File: src/rtl/mdu_seq32.sv
// Sequential radix-2 MIPS32 multiply/divide unit owning HI/LO.
// Define MDU_DIV_EN to build the DIV/DIVU datapath; otherwise divide starts are ignored.
module adder32 (
  input  logic [31:0] a,
  input  logic [31:0] b,
  input  logic        ci,
  output logic [31:0] s,
  output logic        co
);
  logic c;

  always_comb begin
    c = ci;
    s = 32'h0;
    for (int i = 0; i < 32; i++) begin
      s[i] = a[i] ^ b[i] ^ c;
      c    = (a[i] & b[i]) | (c & (a[i] ^ b[i]));
    end
    co = c;
  end
endmodule

module mdu_seq32 #(
  parameter int ITER = 32
) (
  input  logic        clk,
  input  logic        rst,
  input  logic        start,
  input  logic [1:0]  op,
  input  logic [31:0] a,
  input  logic [31:0] b,
  input  logic        hi_we,
  input  logic        lo_we,
  input  logic [31:0] wdata,
  output logic        busy,
  output logic        done,
  output logic [31:0] hi,
  output logic [31:0] lo
);
  typedef enum logic [1:0] {IDLE, RUN, FIX} state_t;

  state_t      state_q, state_d;
  logic [4:0]  cnt_q, cnt_d;
  logic [31:0] mcand_q, mcand_d;
  logic [31:0] upper_q, upper_d;
  logic [31:0] lower_q, lower_d;
  logic [31:0] hi_q, hi_d;
  logic [31:0] lo_q, lo_d;
  logic        neg_res_q, neg_res_d;
  logic        done_q, done_d;
`ifdef MDU_DIV_EN
  logic [31:0] ndiv_q, ndiv_d;
  logic        is_div_q, is_div_d;
  logic        neg_rem_q, neg_rem_d;
  logic        dz_q, dz_d;
  logic [31:0] rem_sh, q_fix, r_fix;
  logic        ge;
`endif

  logic        a_neg, b_neg, accept;
  logic [31:0] a_mag, b_mag;
  logic [31:0] add_a, add_b, sum;
  logic        co;
  logic [63:0] prod, prod_neg;

  adder32 u_add (
    .a  (add_a),
    .b  (add_b),
    .ci (1'b0),
    .s  (sum),
    .co (co)
  );

  assign a_neg    = op[0] & a[31];
  assign b_neg    = op[0] & b[31];
  assign a_mag    = a_neg ? -a : a;
  assign b_mag    = b_neg ? -b : b;
  assign prod     = {upper_q, lower_q};
  assign prod_neg = -prod;

`ifdef MDU_DIV_EN
  assign accept = (state_q == IDLE) && start;
  assign rem_sh = {upper_q[30:0], lower_q[31]};
  // Shifted-out rem bit or adder carry means rem >= divisor.
  assign ge     = upper_q[31] | co | dz_q;
  assign q_fix  = neg_res_q ? -lower_q : lower_q;
  assign r_fix  = neg_rem_q ? -upper_q : upper_q;
`else
  assign accept = (state_q == IDLE) && start && !op[1];
`endif

  always_comb begin
    add_a = upper_q;
    add_b = lower_q[0] ? mcand_q : 32'h0;
`ifdef MDU_DIV_EN
    if (is_div_q) begin
      add_a = rem_sh;
      add_b = ndiv_q;
    end
`endif
  end

  always_comb begin
    state_d   = state_q;
    cnt_d     = cnt_q;
    mcand_d   = mcand_q;
    upper_d   = upper_q;
    lower_d   = lower_q;
    hi_d      = hi_q;
    lo_d      = lo_q;
    neg_res_d = neg_res_q;
    done_d    = 1'b0;
`ifdef MDU_DIV_EN
    ndiv_d    = ndiv_q;
    is_div_d  = is_div_q;
    neg_rem_d = neg_rem_q;
    dz_d      = dz_q;
`endif
    unique case (state_q)
      IDLE: begin
        if (hi_we) hi_d = wdata;
        if (lo_we) lo_d = wdata;
        if (accept) begin
          state_d   = RUN;
          cnt_d     = 5'd0;
          mcand_d   = a_mag;
          upper_d   = 32'h0;
          lower_d   = b_mag;
          neg_res_d = a_neg ^ b_neg;
`ifdef MDU_DIV_EN
          is_div_d  = op[1];
          neg_rem_d = a_neg;
          dz_d      = (b == 32'h0);
          ndiv_d    = -b_mag;
          if (op[1]) lower_d = a_mag;
`endif
        end
      end
      RUN: begin
        cnt_d   = cnt_q + 5'd1;
        upper_d = {co, sum[31:1]};
        lower_d = {sum[0], lower_q[31:1]};
`ifdef MDU_DIV_EN
        if (is_div_q) begin
          upper_d = ge ? sum : rem_sh;
          lower_d = {lower_q[30:0], ge};
        end
`endif
        if (cnt_q == 5'(ITER - 1)) state_d = FIX;
      end
      FIX: begin
        hi_d    = neg_res_q ? prod_neg[63:32] : prod[63:32];
        lo_d    = neg_res_q ? prod_neg[31:0] : prod[31:0];
`ifdef MDU_DIV_EN
        if (is_div_q) begin
          hi_d = r_fix;
          lo_d = dz_q ? 32'hFFFF_FFFF : q_fix;
        end
`endif
        done_d  = 1'b1;
        state_d = IDLE;
      end
      default: state_d = IDLE;
    endcase
  end

  always_ff @(posedge clk or posedge rst) begin
    if (rst) begin
      state_q   <= IDLE;
      cnt_q     <= 5'd0;
      mcand_q   <= 32'h0;
      upper_q   <= 32'h0;
      lower_q   <= 32'h0;
      hi_q      <= 32'h0;
      lo_q      <= 32'h0;
      neg_res_q <= 1'b0;
      done_q    <= 1'b0;
`ifdef MDU_DIV_EN
      ndiv_q    <= 32'h0;
      is_div_q  <= 1'b0;
      neg_rem_q <= 1'b0;
      dz_q      <= 1'b0;
`endif
    end else begin
      state_q   <= state_d;
      cnt_q     <= cnt_d;
      mcand_q   <= mcand_d;
      upper_q   <= upper_d;
      lower_q   <= lower_d;
      hi_q      <= hi_d;
      lo_q      <= lo_d;
      neg_res_q <= neg_res_d;
      done_q    <= done_d;
`ifdef MDU_DIV_EN
      ndiv_q    <= ndiv_d;
      is_div_q  <= is_div_d;
      neg_rem_q <= neg_rem_d;
      dz_q      <= dz_d;
`endif
    end
  end

  assign busy = (state_q != IDLE);
  assign done = done_q;
  assign hi   = hi_q;
  assign lo   = lo_q;
endmodule

File: config.mk
export PLATFORM = asap7
export DESIGN_NAME = mdu_seq32
export DESIGN_NICKNAME = d
export VERILOG_FILES = /design/src/rtl/mdu_seq32.sv
export SDC_FILE = /design/constraint.sdc
export NUM_CORES = 1
export LEC_CHECK = 0
export ABC_AREA = 1
export BUFFER_PORTS_ARGS = -buffer_cell BUFx2_ASAP7_75t_R
export CORE_MARGIN = 0.75
export CORE_UTILIZATION = 61
export CORNER = BC
export CTS_BUF_LIST = BUFx4_ASAP7_75t_R
export DETAILED_ROUTE_END_ITERATION = 7
export GPL_TIMING_DRIVEN = 0
export PLACE_DENSITY = 0.84
export REMOVE_ABC_BUFFERS = 1
export SLEW_MARGIN = 10
export SYNTH_ARGS = -nofsm -noshare
export SYNTH_HDL_FRONTEND = slang
export SYNTH_SLANG_ARGS = --single-unit
File: constraint.sdc
# times in ps, capacitances in fF
create_clock -name clk -period 1373 [get_ports clk]
set_clock_uncertainty 5 [all_clocks]
set_input_delay 0 -clock clk [delete_from_list [all_inputs] [get_ports clk]]
set_output_delay 0 -clock clk [all_outputs]
set_load 2 [all_outputs]
# --- Word level (Yosys, flattened, before mapping) ---
# Cells that the tools add are included.
totals:
  register_bits: 169
  input_bits: 103
  out_inout_bits: 66
  wordCells: 211
classes:
  addsub: 4
  eq_ne: 7
  n_mux: 19
  bitwise_logic: 160
  reduce_logical: 12
ops:
  columns: ["cell", "n"]
  rows:
  - ["32-bit two-way mux", 9]
  - ["32-bit one-hot mux with 2 select lines", 4]
  - ["1-bit bitwise AND", 65]
  - ["32-bit negator", 2]
  - ["64-bit negator", 1]
  - ["1-bit bitwise XOR", 64]
  - ["1-bit OR", 31]
  - ["5-bit one-hot mux with 2 select lines", 1]
  - ["2-bit AND reduction", 5]
  - ["2-bit != test, second input constant", 4]
  - ["2-bit nonzero test", 3]
  - ["5-bit by 1-bit adder with 5-bit output, second input constant", 1]
  - ["5-bit == test, second input constant", 1]
  - ["5-bit two-way mux", 1]
  - ["2-bit two-way mux", 2]
  - ["2-bit one-hot mux with 2 select lines", 1]
  - ["2-bit by 1-bit == test with 1-bit output, second input constant", 1]
  - ["2-bit == test, second input constant", 1]
  - ["1-bit logical AND", 2]
  - ["2-bit logical NOT", 1]
  - ["1-bit logical NOT", 1]
  - ["1-bit two-way mux", 1]

# --- Longest topological paths before layout ---
# Gate-level depths: netlist of run 1.
depth:
  word_depth: 65
  ltp_mapped: 64
  mapped_depth_nobuf: 62

# --- Cells and area by module ---
# A second synthesis of run 1 with hierarchy kept.
unflattened:
  hier_cells: 1666
  hier_area_um2: 204.616
modules_own_cells:
  columns: ["module", "n_inst", "cells_per_inst", "area_each_um2", "seq_area_each_um2"]
  rows:
  - ["mdu_seq32", 1, 1570, 193.418, 64.065]
  - ["adder32", 1, 96, 11.197, 0.000]

# --- Worst setup path after synthesis of run 1 ---
# No wires, ideal clock.
synth_path:
  path_type: "register -> register"
  from: "register lower_q[0]"
  to: "register upper_q[30], in the netlist add_a[30]"
  setup_time_ps: 15.7
  arrival_ps: 1013.5
  t_required_ps: 1352.3
  setup_slack_ps: 338.7
  stages_incl_launch_ff: 65
  path_buffers: 2
  period_less_slack_ps: 1034.3
  path_cell_list: "DFFASRHQNx1 -> BUFx2 -> BUFx2 -> OR2x2 -> FAx1 -> INVx1 -> FAx1 -> INVx1 -> FAx1 -> INVx1 -> FAx1 -> INVx1 -> FAx1 -> INVx1 -> FAx1 -> INVx1 -> FAx1 -> INVx1 -> [... 29 more ...] -> INVx1 -> FAx1 -> INVx1 -> FAx1 -> INVx1 -> FAx1 -> INVx1 -> FAx1 -> INVx1 -> FAx1 -> INVx1 -> FAx1 -> INVx1 -> FAx1 -> INVx1 -> FAx1 -> FAx1 -> OAI22x1"
synth_between:
  elab_chain_cells: 64
  elab_cells_between_ends: 125
  cone_classes: "mux: 2; bitwise: 123"
synth_rtl:
  columns: ["element", "line", "source"]
  rows:
  - ["start: declaration", "46", "logic [31:0] lower_q, lower_d;"]
  - ["start signal: assignment", "189", "lower_q <= lower_d;"]
  - ["32-bit two-way mux *", "94", "add_b = lower_q[0] ? mcand_q : 32'h0;"]
  - ["1-bit bitwise AND / 1-bit bitwise XOR (equally long branches)", "17", "c = (a[i] & b[i]) | (c & (a[i] ^ b[i]));"]
  - ["1-bit bitwise AND", "17", null]
  - ["1-bit OR", "17", null]
  - ["1-bit bitwise AND", "17", null]
  - ["1-bit OR", "17", null]
  - ["1-bit bitwise AND", "17", null]
  - ["1-bit OR", "17", null]
  - ["[... 48 more ...]", null, null]
  - ["1-bit bitwise AND", "17", null]
  - ["1-bit OR", "17", null]
  - ["1-bit bitwise AND", "17", null]
  - ["1-bit OR", "17", null]
  - ["1-bit bitwise AND", "17", null]
  - ["1-bit OR", "17", null]
  - ["1-bit bitwise XOR *", "16", "s[i] = a[i] ^ b[i] ^ c;"]
  - ["32-bit one-hot mux with 2 select lines *", "119", "unique case (state_q)"]
  - ["end signal: assignment", "188", "upper_q <= upper_d;"]
  - ["end: declaration", "45", "logic [31:0] upper_q, upper_d;"]
# Every way passes the cells marked *; elsewhere a longest branch is shown, timed or not.
# A chain may end at the register's enable or synchronous reset.

# --- Final worst setup path of run 1 ---
# Same ends and word-level chain as after synthesis.

==> impl_metrics.toml, run 1 <==
[setup_path]
worst-endpoint-arrival_ps = 1166
worst_path_largest_cell_delay_ps = 104
critical-path-slowest-cell = "DFFASRHQNx1_ASAP7_75t_R"
critPathTopFamily = "adder cells"
critical_path_buf_inv_count = 29
critical-path-top-cell-by-count = "FAx1_ASAP7_75t_R"
worstSetupEndpointType = "flop"
cp_max_fo = 31
critPathKind = "reg -> reg"
crit_path_start_kind = "flop"
timing.critical_path.required_ps = 1412

[logic_synthesis]
synth-seq-cells = 169
syn-instance-count = 1407
post_synth_main_area_contributors = "DFFASRHQNx1_ASAP7_75t_R (35%), XOR2x2_ASAP7_75t_R (7.8%), AO21x1_ASAP7_75t_R (6.8%), NAND2x1_ASAP7_75t_R (5.9%), INVx1_ASAP7_75t_R (5.6%)"
synthesis.area_um2 = 184.3
synth_comb_area_leader = "simple AND/OR/NAND/NOR gates"
seq_area_frac_synth_pct = 34.77
synth_xor_xnor_area_share_pct = 9.274
synth_compound_gate_area_share_pct = 20.63
synth.avg_cell_area_um2 = 0.1310
yosysWarningCount = 1
synth_fa_ha_area_share_pct = 3.434
synth_area_leader_cell = "DFFASRHQNx1_ASAP7_75t_R"
synthSimpleGateAreaFrac_pct = 23.60
synth.distinct_cells = 41
yosys.area.top_type_share_pct = 34.77

[timing]
final.setup.tns_ps = 0
timing.final.crit_period_ps = 1127
max_slew.worst_pin.slew_ps = 272.9
max_clock_freq_mhz = 887.0
report.final.slew_viol_count = 0
grt_setup_unrepaired = "false"
setup_failing_eps_final = 0
period_share_pct = 82.11
hold_viol = 0
max-slew-margin-rel_pct = 14.72

[clocking]
longest_clk_path_bufs = 2
worst_skew_pair.late_latency_ps = 61
post_cts_resize_count = 0
htreeDepth = 4
cts_root_buf = "BUFx4_ASAP7_75t_R"
cts_clock_pin_slew_for_the_worst_setup_and_hold_paths_ps = 23
clock-sinks = 169
cts_tree = "built"
numCtsBuffers = 17

[power_and_ir_drop]
p_leak_uw = 0.1274
net_switching_fraction_of_the_power_pct = 41.87
switchingPower_uw = 589.1
clockPowerShare_pct = 8.6
total_power_uw = 1407
sequentialPowerShare_pct = 29.3
cellPowerDensity_mw_per_mm2 = 5864
vdd_ir_drop_max_mv = 2.261
combPwrFrac_pct = 62.1
intPower_uw = 817.9

[grt]
global_route.usage.m3_pct = 36.60
grtUsagem2_pct = 35.07
track_usage_pct = 16.34
number_of_global_route_vias_before_repair = 14860
top_usage_layer = "M3"
largest_net_degree_at_the_start_of_global_routing = 63
grt_first_pass_wirelength_mm = 7.508
grt_remaining_overflow = 0
globalRoutem4Util_pct = 3.824

[outcome]
run_status = "finished, final reports clean"

[route]
vias_per_cell = 7.080
drt_iter0_markers = 381
post_drt_wl_per_cell_um = 2.175
vias = 15870
detail_route.drc_violations = 0
drt_wl_total_mm = 4.876
drt.antenna.violating_nets = 0
dr.pass1.iters = 4

[finish]
layout-drive-gt1-share_pct = 41.25
layout.core_utilization_pct = 80.11
antenna_diode_count = 0
finalNetCount = 2235
area.growth.synth_to_final_pct = 30.23
num-fill-cells = 1205

[die]
floorplan.initialDensity_pct = 61.52
die-area_um2 = 356.5
floorplan_row_count = 64
die_height_um = 18.88
top_level_ports = 169
fp.coreArea_um2 = 299.5
die_span_in_x_um = 18.88

[placement]
gp_congestion = 0.5974
io_buffer_count = 168
dpl.hpwl_mm = 3.103

[job]
cap_violations = 0

[worst_hold_path]
worst_hold_path_type = "in -> reg"
==> logic make-up (layout without fill, tap and decap cells) <==
kind of cell,after synthesis,count (layout)
DFF,169,169
adders and majority gates,31,31
and+or+nand+nor,445,445
xor gates and xnor gates,106,106
buffers and inverters,303,842
AOI/OAI and AO/OA,352,352
other,1,169
==> cell usage after synthesis (all sizes together) <==
master and count:
INV 236, DFFASRHQN 169, AO21 148, NAND2 126, NOR2 122, XOR2 95
OAI21 71, AND2 68, BUF 67, AND3 49, AO32 34, AO221 33
OR2 32, FA 31, OA21 24, AOI21 22, AND4 12, NOR3 12
NAND3 11, XNOR2 11, OR4 7, OA211 6, AOI211 4, AND5 3
AOI22 3, OAI22 3, OR3 3, AO22 2, AO31 1, OA22 1
TIEHI 1
==> metrics by stage <==
stage          setup slack, ps  hold slack [ps]  instances  cell area [um^2]
3_3_place_gp             258.8            12.63       1804             202.7
3_5_place_dp             250.5            10.51       1816             206.4
4_1_cts                  243.4           -20.41       2218             238.2
5_1_grt                  186.1       0.00009714       2242             240.0
2_1_floorplan            322.1           -2.099       1508             186.7
6_report                 245.6           0.5060       2242             240.0
==> state kept, by name (all words and copies together), names as in the netlist <==
register   flops
add_a         32
mcand_q       32
state_q        2
done           1
cnt_q          5
lower_q       32
neg_res_q      1
hi            32
lo            32
==> what timing repair did <==
action / CTS / global route
hold buffers: 370 / 24
hold endpoints to repair: 247 / 14
setup buffers: 0 / 0
==> cells in the final DEF, fill, tap and decap left out, types with 4 or more instances in the layout <==
cell,Yosys,final
AND2x2_ASAP7_75t_R,67,67
AND3x1_ASAP7_75t_R,48,48
AND4x1_ASAP7_75t_R,12,12
AO21x1_ASAP7_75t_R,143,143
AO21x2_ASAP7_75t_R,5,5
AO221x1_ASAP7_75t_R,33,33
AO32x1_ASAP7_75t_R,34,34
AOI211x1_ASAP7_75t_R,4,4
AOI21x1_ASAP7_75t_R,22,22
BUFx16f_ASAP7_75t_R,0,9
BUFx2_ASAP7_75t_R,66,562
BUFx4_ASAP7_75t_R,1,18
DFFASRHQNx1_ASAP7_75t_R,169,169
FAx1_ASAP7_75t_R,31,31
INVx1_ASAP7_75t_R,236,234
NAND2x1_ASAP7_75t_R,125,125
NAND3x2_ASAP7_75t_R,8,8
NOR2x1_ASAP7_75t_R,117,113
NOR2x2_ASAP7_75t_R,5,9
NOR3x1_ASAP7_75t_R,4,4
NOR3x2_ASAP7_75t_R,8,8
OA211x2_ASAP7_75t_R,6,6
OA21x2_ASAP7_75t_R,24,24
OAI21x1_ASAP7_75t_R,71,71
OR2x2_ASAP7_75t_R,32,32
OR4x1_ASAP7_75t_R,7,7
TIEHIx1_ASAP7_75t_R,1,169
XNOR2x2_ASAP7_75t_R,10,10
XOR2x1_ASAP7_75t_R,5,5
XOR2x2_ASAP7_75t_R,90,90
==> power by group through the flow <==
| stage | Sequential, uW | Combinational [uW] | Clock (uW) |
|---|---|---|---|
| after global placement | 425 | 781 | 0 |
| after detailed placement | 415 | 788 | 0 |
| after floorplan | 410 | 666 | 0 |
| final | 412 | 873 | 122 |
| after CTS | 409 | 853 | 120 |
| after global routing | 417 | 902 | 126 |
==> cell type report <==
| type | count | area (um^2) | area share [%] |
|---|---|---|---|
| Clock inverter | 14 | 2.974 | 1.240 |
| Sequential cell | 169 | 64.06 | 26.70 |
| Inverter | 236 | 10.37 | 4.320 |
| Tie cell | 169 | 7.392 | 3.081 |
| Multi-Input combinational cell | 934 | 105.2 | 43.82 |
| Timing Repair Buffer | 574 | 44.44 | 18.52 |
| Clock buffer | 18 | 1.837 | 0.7656 |
| Tap cell | 128 | 3.732 | 1.555 |
==> routing by layer <==
metal | wire, um | part of all wire, %
M4 | 699 | 14
M7 | 0 | 0
M3 | 2641 | 54
M6 | 3 | 0.062
M2 | 1396 | 29
M5 | 135 | 2.8
==> final timing paths <==
check                           startpoint           to  slack (ps)  cells after the start
worst max-delay path            lower_q[0]    add_a[30]         246                     62
worst min-delay path                  b[2]   lower_q[2]         0.5                      6
worst max register to register  lower_q[0]    add_a[30]         246                     62
worst min register to register      lo[22]       lo[22]          35                      1
max in group asynchronous              rst  mcand_q[13]        1289                      9
min in group asynchronous              rst   mcand_q[2]          10                      8
==> worst register-to-register path: cells and delay by family (launching register included) <==
family                   cells  stage delay (ps)
adder cells (fa/ha/maj)     31              573
buffers and inverters       29              368
AO/OA/AOI/OAI                1               14
AND/OR/NAND/NOR              1               48
flip-flops                   1              104
(Power assumes the default switching activity.)
==> inputs of run 2 (changes only) <==
Settings changed: ABC_AREA 1 to 0, PLACE_DENSITY 0.84 to 0.85.
Clock period 1373 ps to 1040 ps, I/O delays scaled along.
==> run 2 against run 1 <==
The flow now finishes with violations (setup timing). Sequential share of layout area rose by 1.7 points. Synthesized cell count fell by 9.2%. Largest power group unchanged. Register-to-register slack worse by 260 ps. Flip-flop and latch count unchanged. Die area decreased by 4.6%. Largest cell class unchanged. Critical path depth is the same.
==> impl_metrics.toml, run 2 <==
[route]
detail_route.drc_violations = 0
drt.antenna.violating_nets = 0
drt_iter0_markers = 465
vias_per_cell = 7.508
dr.pass1.iters = 4
post_drt_wl_per_cell_um = 2.216
drt_wl_total_mm = 4.581
vias = 15520

[setup_path]
timing.critical_path.required_ps = 1077
critical-path-top-cell-by-count = "FAx1_ASAP7_75t_R"
critical-path-slowest-cell = "DFFASRHQNx1_ASAP7_75t_R"
critPathTopFamily = "adder cells"
critPathKind = "reg -> reg"
worst_path_largest_cell_delay_ps = 52
worst-endpoint-arrival_ps = 1094
critical_path_buf_inv_count = 29
worstSetupEndpointType = "flop"
cp_max_fo = 3
crit_path_start_kind = "flop"

[grt]
number_of_global_route_vias_before_repair = 14230
largest_net_degree_at_the_start_of_global_routing = 66
track_usage_pct = 15.91
grt_first_pass_wirelength_mm = 7.042
grt_remaining_overflow = 0

[timing]
max-slew-margin-rel_pct = 14.92
period_share_pct = 101.6
final.hold.worst_slack_ps = 1.128
grt_setup_unrepaired = "true"
report.final.slew_viol_count = 0
worst_slack_ps = -16.50
max_slew.worst_pin.slew_ps = 272.2
final.setup.tns_ps = -16.50
max_clock_freq_mhz = 946.5
hold_viol = 0
setup_failing_eps_final = 1
timing.final.crit_period_ps = 1057

[die]
floorplan.initialDensity_pct = 61.86
top_level_ports = 169
fp.coreArea_um2 = 282.9
die_span_in_x_um = 18.44
die_height_um = 18.44
floorplan_row_count = 62
die-area_um2 = 340.0

[clocking]
post_cts_resize_count = 0
cts_tree = "built"
numCtsBuffers = 17
cts_clock_pin_slew_for_the_worst_setup_and_hold_paths_ps = 21
htreeDepth = 4
cts_root_buf = "BUFx4_ASAP7_75t_R"
worst_skew_pair.late_latency_ps = 59
clock-sinks = 169
longest_clk_path_bufs = 2

[power_and_ir_drop]
p_leak_uw = 0.1242
cellPowerDensity_mw_per_mm2 = 8055
vdd_ir_drop_max_mv = 2.825

[worst_hold_path]
worst_hold_path_type = "in -> reg"

[finish]
area_of_combinational_cells_with_multiple_inputs_um2 = 97.90
layout.area.seq_um2 = 64.06
final_cells = 2067
top_library_cells_by_usage_in_the_layout_fill_and_taps_aside = "BUFx2_ASAP7_75t_R (543), DFFASRHQNx1_ASAP7_75t_R (169), TIEHIx1_ASAP7_75t_R (169)"
finalNetCount = 2065
antenna_diode_count = 0
area.growth.synth_to_final_pct = 28.99
layout-drive-gt1-share_pct = 47.66
layout.cells.most_common = "BUFx2_ASAP7_75t_R"
num-fill-cells = 1158

[logic_synthesis]
top_cells_by_instance_count_after_synthesis = "DFFASRHQNx1_ASAP7_75t_R (169), INVx1_ASAP7_75t_R (145), NAND2x1_ASAP7_75t_R (118)"
synth.avg_cell_area_um2 = 0.1369
yosys.area.top_type_share_pct = 36.60
synthesis.area_um2 = 175.0
synth.distinct_cells = 31
post_synth_main_area_contributors = "DFFASRHQNx1_ASAP7_75t_R (37%), XNOR2x2_ASAP7_75t_R (7.1%), NAND2x1_ASAP7_75t_R (5.9%), AO21x1_ASAP7_75t_R (5.3%), OA211x2_ASAP7_75t_R (4.4%)"
seq_area_frac_synth_pct = 36.60
ys_flop_type = "DFFASRHQNx1_ASAP7_75t_R"
syn-instance-count = 1278
async_flop_share_pct = 100.0
post-synth-top-count-cell = "DFFASRHQNx1_ASAP7_75t_R"
yosysWarningCount = 1
synth-seq-cells = 169
synth_area_leader_cell = "DFFASRHQNx1_ASAP7_75t_R"

[outcome]
failed_checks = "setup timing"
run_status = "complete, but fails checks"

[job]
cap_violations = 0

[placement]
io_buffer_count = 168
gp_congestion = 0.5674
dpl.hpwl_mm = 2.848
placed_cells = 1655
## run 2: timing repair
item / CTS / global route
cloned: 0 / 0
endpoints found under the hold margin: 199 / 16
pin swaps: 1 / 1
setup buffers: 4 / 0
setup endpoints to repair: 5 / 4
hold buffers: 340 / 35
## run 2: where the power goes
group | internal, uW | switching, uW
logic | 615 | 468
clock network | 52.1 | 91.2
registers | 428 | 164
## run 2: final timing paths
check | start | to | slack (ps) | cells after the start
min reg2reg | add_a[31] | add_a[31] | 34 | 1
min | b[31] | lower_q[31] | 1 | 6
min in group asynchronous | rst | lower_q[1] | 10 | 8
max | lower_q[0] | add_a[30] | -17 | 62
max reg2reg | lower_q[0] | add_a[30] | -17 | 62
max in group asynchronous | rst | mcand_q[21] | 925 | 10
## run 2: layer usage
| layer | routed length (um) | vias to the layer above | global-route usage [%] |
|---|---|---|---|
| M1 | - | 5471 | - |
| M2 | 1296 | 8307 | 34.89 |
| M3 | 2439 | 1572 | 35.44 |
| M4 | 707 | 169 | 3.699 |
| M5 | 137 | 0 | 3.387 |
| M6 | 0 | 0 | 0 |
| M7 | 0 | - | 0 |
## run 2: cells by family after synthesis
kind of cell	after synthesis	share of synthesized area, %
AOI/OAI and AO/OA	375	23.55
and+or+nand+nor	353	18.53
buffers and inverters	238	7.506
DFF	169	36.60
xor gates and xnor gates	111	10.17
adders and majority gates	31	3.615
other	1	0.02499
## run 2: metrics by stage
step | total power [uW] | area, um^2 | util, % | setup slack, ps
2_1_floorplan | 1420 | 175.6 | - | -29.31
3_3_place_gp | 1579 | 191.4 | 67.66 | -93.59
3_5_place_dp | 1574 | 194.6 | 68.76 | -97.85
4_1_cts | 1790 | 222.7 | 78.72 | -19.33
5_1_grt | 1871 | 225.8 | 79.79 | -75.61
6_report | 1818 | 225.8 | 79.79 | -16.50
## run 2: worst register-to-register path: cells and delay by family (launching register included)
family / cells / stage delay, ps
buffers and inverters: 29 / 373
AND/OR/NAND/NOR: 1 / 31
flip-flops: 1 / 52
adder cells (fa/ha/maj): 31 / 568
AO/OA/AOI/OAI: 1 / 12
## run 2: cell type report
cell class,instances,area share (%)
repair buffers,559,19.24
flip-flops and latches,169,28.38
well taps,124,1.602
clock buffers,20,0.9042
clock inverters,11,0.4069
inverters,145,2.829
tie cells,169,3.274
multi-input cells,870,43.37
==> inputs of run 3 (changes only) <==
Settings changed: MAX_ROUTING_LAYER from default to M5.
==> run 3 against run 2 <==
The run still ends with setup timing unresolved. Wire length about the same. Global-route usage is 4.9 points higher. Combinational power about the same. Critical path depth unchanged. Clock power about the same. Cell count unchanged. Via count about the same. First-iteration DRC count grew 15%. Non-clock buffer count is the same. Critical endpoint unchanged. Largest cell class unchanged. Largest power group unchanged.
==> impl_metrics.toml, run 3 (same netlist as run 2, synthesis figures left out) <==
[finish]
finalNetCount = 2065
finalInstanceArea_um2 = 225.8
top_library_cells_by_usage_in_the_layout_fill_and_taps_aside = "BUFx2_ASAP7_75t_R (543), DFFASRHQNx1_ASAP7_75t_R (169), TIEHIx1_ASAP7_75t_R (169)"
layout-drive-gt1-share_pct = 47.66
layout.area.seq_um2 = 64.06
antenna_diode_count = 0
area.growth.synth_to_final_pct = 28.99
layout.cells.most_common = "BUFx2_ASAP7_75t_R"
area_of_combinational_cells_with_multiple_inputs_um2 = 97.90
num-fill-cells = 1158

[route]
vias_per_cell = 7.501
drt.antenna.violating_nets = 0
drt_wl_total_mm = 4.579
m3_length_mm = 2.451
drt_iter0_markers = 533
post_drt_wl_per_cell_um = 2.215
drt-m2-wl_mm = 1.319
dr.pass1.iters = 5
vias = 15500
wl_m4_um = 673
detail_route.drc_violations = 0

[die]
die-area_um2 = 340.0
die_span_in_x_um = 18.44
top_level_ports = 169
floorplan.initialDensity_pct = 61.86
die_height_um = 18.44
floorplan_row_count = 62
fp.coreArea_um2 = 282.9

[clocking]
cts_clock_pin_slew_for_the_worst_setup_and_hold_paths_ps = 20
longest_clk_path_bufs = 2
post_cts_resize_count = 0
cts_root_buf = "BUFx4_ASAP7_75t_R"
htreeDepth = 4
worst_skew_pair.late_latency_ps = 59
clock-sinks = 169
numCtsBuffers = 17
cts_tree = "built"

[timing]
period_share_pct = 101.5
setup_failing_eps_final = 1
max-slew-margin-rel_pct = 14.95
worst_slack_ps = -15.11
timing.final.crit_period_ps = 1055
grt_setup_unrepaired = "true"
max_slew.worst_pin.slew_ps = 272.2
max_clock_freq_mhz = 947.8
report.final.slew_viol_count = 0
hold_viol = 0

[grt]
track_usage_pct = 20.79
grt_first_pass_wirelength_mm = 7.049
number_of_global_route_vias_before_repair = 14180
grt_remaining_overflow = 0
largest_net_degree_at_the_start_of_global_routing = 66

[worst_hold_path]
holdCritStartpoint = "b[31]"
worst_hold_path_type = "in -> reg"
hold_depth = 6
worstHoldEndpoint = "lower_q[31]"

[placement]
dpl.hpwl_mm = 2.848
gp_congestion = 0.6276
placement.setup.worst_slack_ps = -98.18
place_area_um2 = 194.6
io_buffer_count = 168

[outcome]
failed_checks = "setup timing"
run_status = "complete, but fails checks"

[setup_path]
rr_startpoint = "lower_q[0]"
reg2reg_to = "add_a[30]"
critical-path-slowest-cell = "DFFASRHQNx1_ASAP7_75t_R"
critPathKind = "reg -> reg"
timing.reg2reg.worst_path_depth = 62
critical-path-top-cell-by-count = "FAx1_ASAP7_75t_R"
timing.critical_path.required_ps = 1078
crit_path_start_kind = "flop"
critical_path.startpoint = "lower_q[0]"
cp_max_fo = 3
reg2reg_slack_ps = -15
worst_path_largest_cell_delay_ps = 52
worstSetupEndpointType = "flop"
worst-endpoint-arrival_ps = 1093

[power_and_ir_drop]
clockPowerShare_pct = 7.9
p_leak_uw = 0.1242
total_power_uw = 1819
intPower_uw = 1095
net_switching_fraction_of_the_power_pct = 39.79
vdd_ir_drop_max_mv = 2.829
sequentialPowerShare_pct = 32.6
switchingPower_uw = 724.0
cellPowerDensity_mw_per_mm2 = 8059
combPwrFrac_pct = 59.5

[job]
cap_violations = 0
==> run 3: cell type report <==
type | count | share of cell area [%]
multi-input cells | 870 | 43.37
flip-flops and latches | 169 | 28.38
repair buffers | 559 | 19.24
tie cells | 169 | 3.274
inverters | 145 | 2.829
well taps | 124 | 1.602
clock buffers | 20 | 0.9042
clock inverters | 11 | 0.4069
==> run 3: how the worst max path moves through the flow <==
stage,end,slack [ps],cells after the start
2_1_floorplan,add_a[30],-29,62
3_3_place_gp,add_a[30],-94,62
3_5_place_dp,add_a[30],-98,62
4_1_cts,add_a[30],-20,62
5_1_grt,add_a[30],-76,62
6_report,add_a[30],-15,62
==> run 3: critical path, delay by kind of cell (launching register included) <==
family / cells / cell delay, ps
AOI/OAI and AO/OA: 1 / 12
adders and majority gates: 31 / 563
buffers and inverters: 29 / 371
and+or+nand+nor: 1 / 30
DFF: 1 / 52
==> run 3: timing repair <==
| action | 4_1_cts | 5_1_grt |
|---|---|---|
| pin swaps | 1 | 1 |
| hold buffers | 340 | 35 |
| hold endpoints to repair | 199 | 16 |
| setup buffers | 4 | 0 |
| cloned | 0 | 0 |
| setup endpoints to repair | 5 | 4 |
==> run 3: per-stage QoR <==
step	hold slack, ps	instances	util (%)	setup TNS [ps]
finish	0.8913	2067	79.79	-15.11
global route	0.4748	2067	79.79	-190.2
CTS	-27.85	2030	78.72	-19.65
detailed placement	12.46	1655	68.76	-283.3
global placement	14.43	1645	67.66	-255.2
floorplan	-3.175	1353	-	-39.82
==> run 3: layer usage <==
layer  part of all wire (%)  global-route usage (%)
M4                       15                   3.343
M5                      2.9                   3.435
M3                       54                   35.38
M2                       29                   35.32
M6                        0                       -
M7                        0                       -
==> run 3: power groups by stage <==
| stage | clock network (uW) | logic [uW] | registers, uW |
|---|---|---|---|
| after floorplan | 0 | 835 | 585 |
| after global placement | 0 | 964 | 615 |
| after detailed placement | 0 | 972 | 601 |
| after CTS | 142 | 1060 | 587 |
| after global routing | 149 | 1120 | 599 |
| final | 144 | 1080 | 592 |
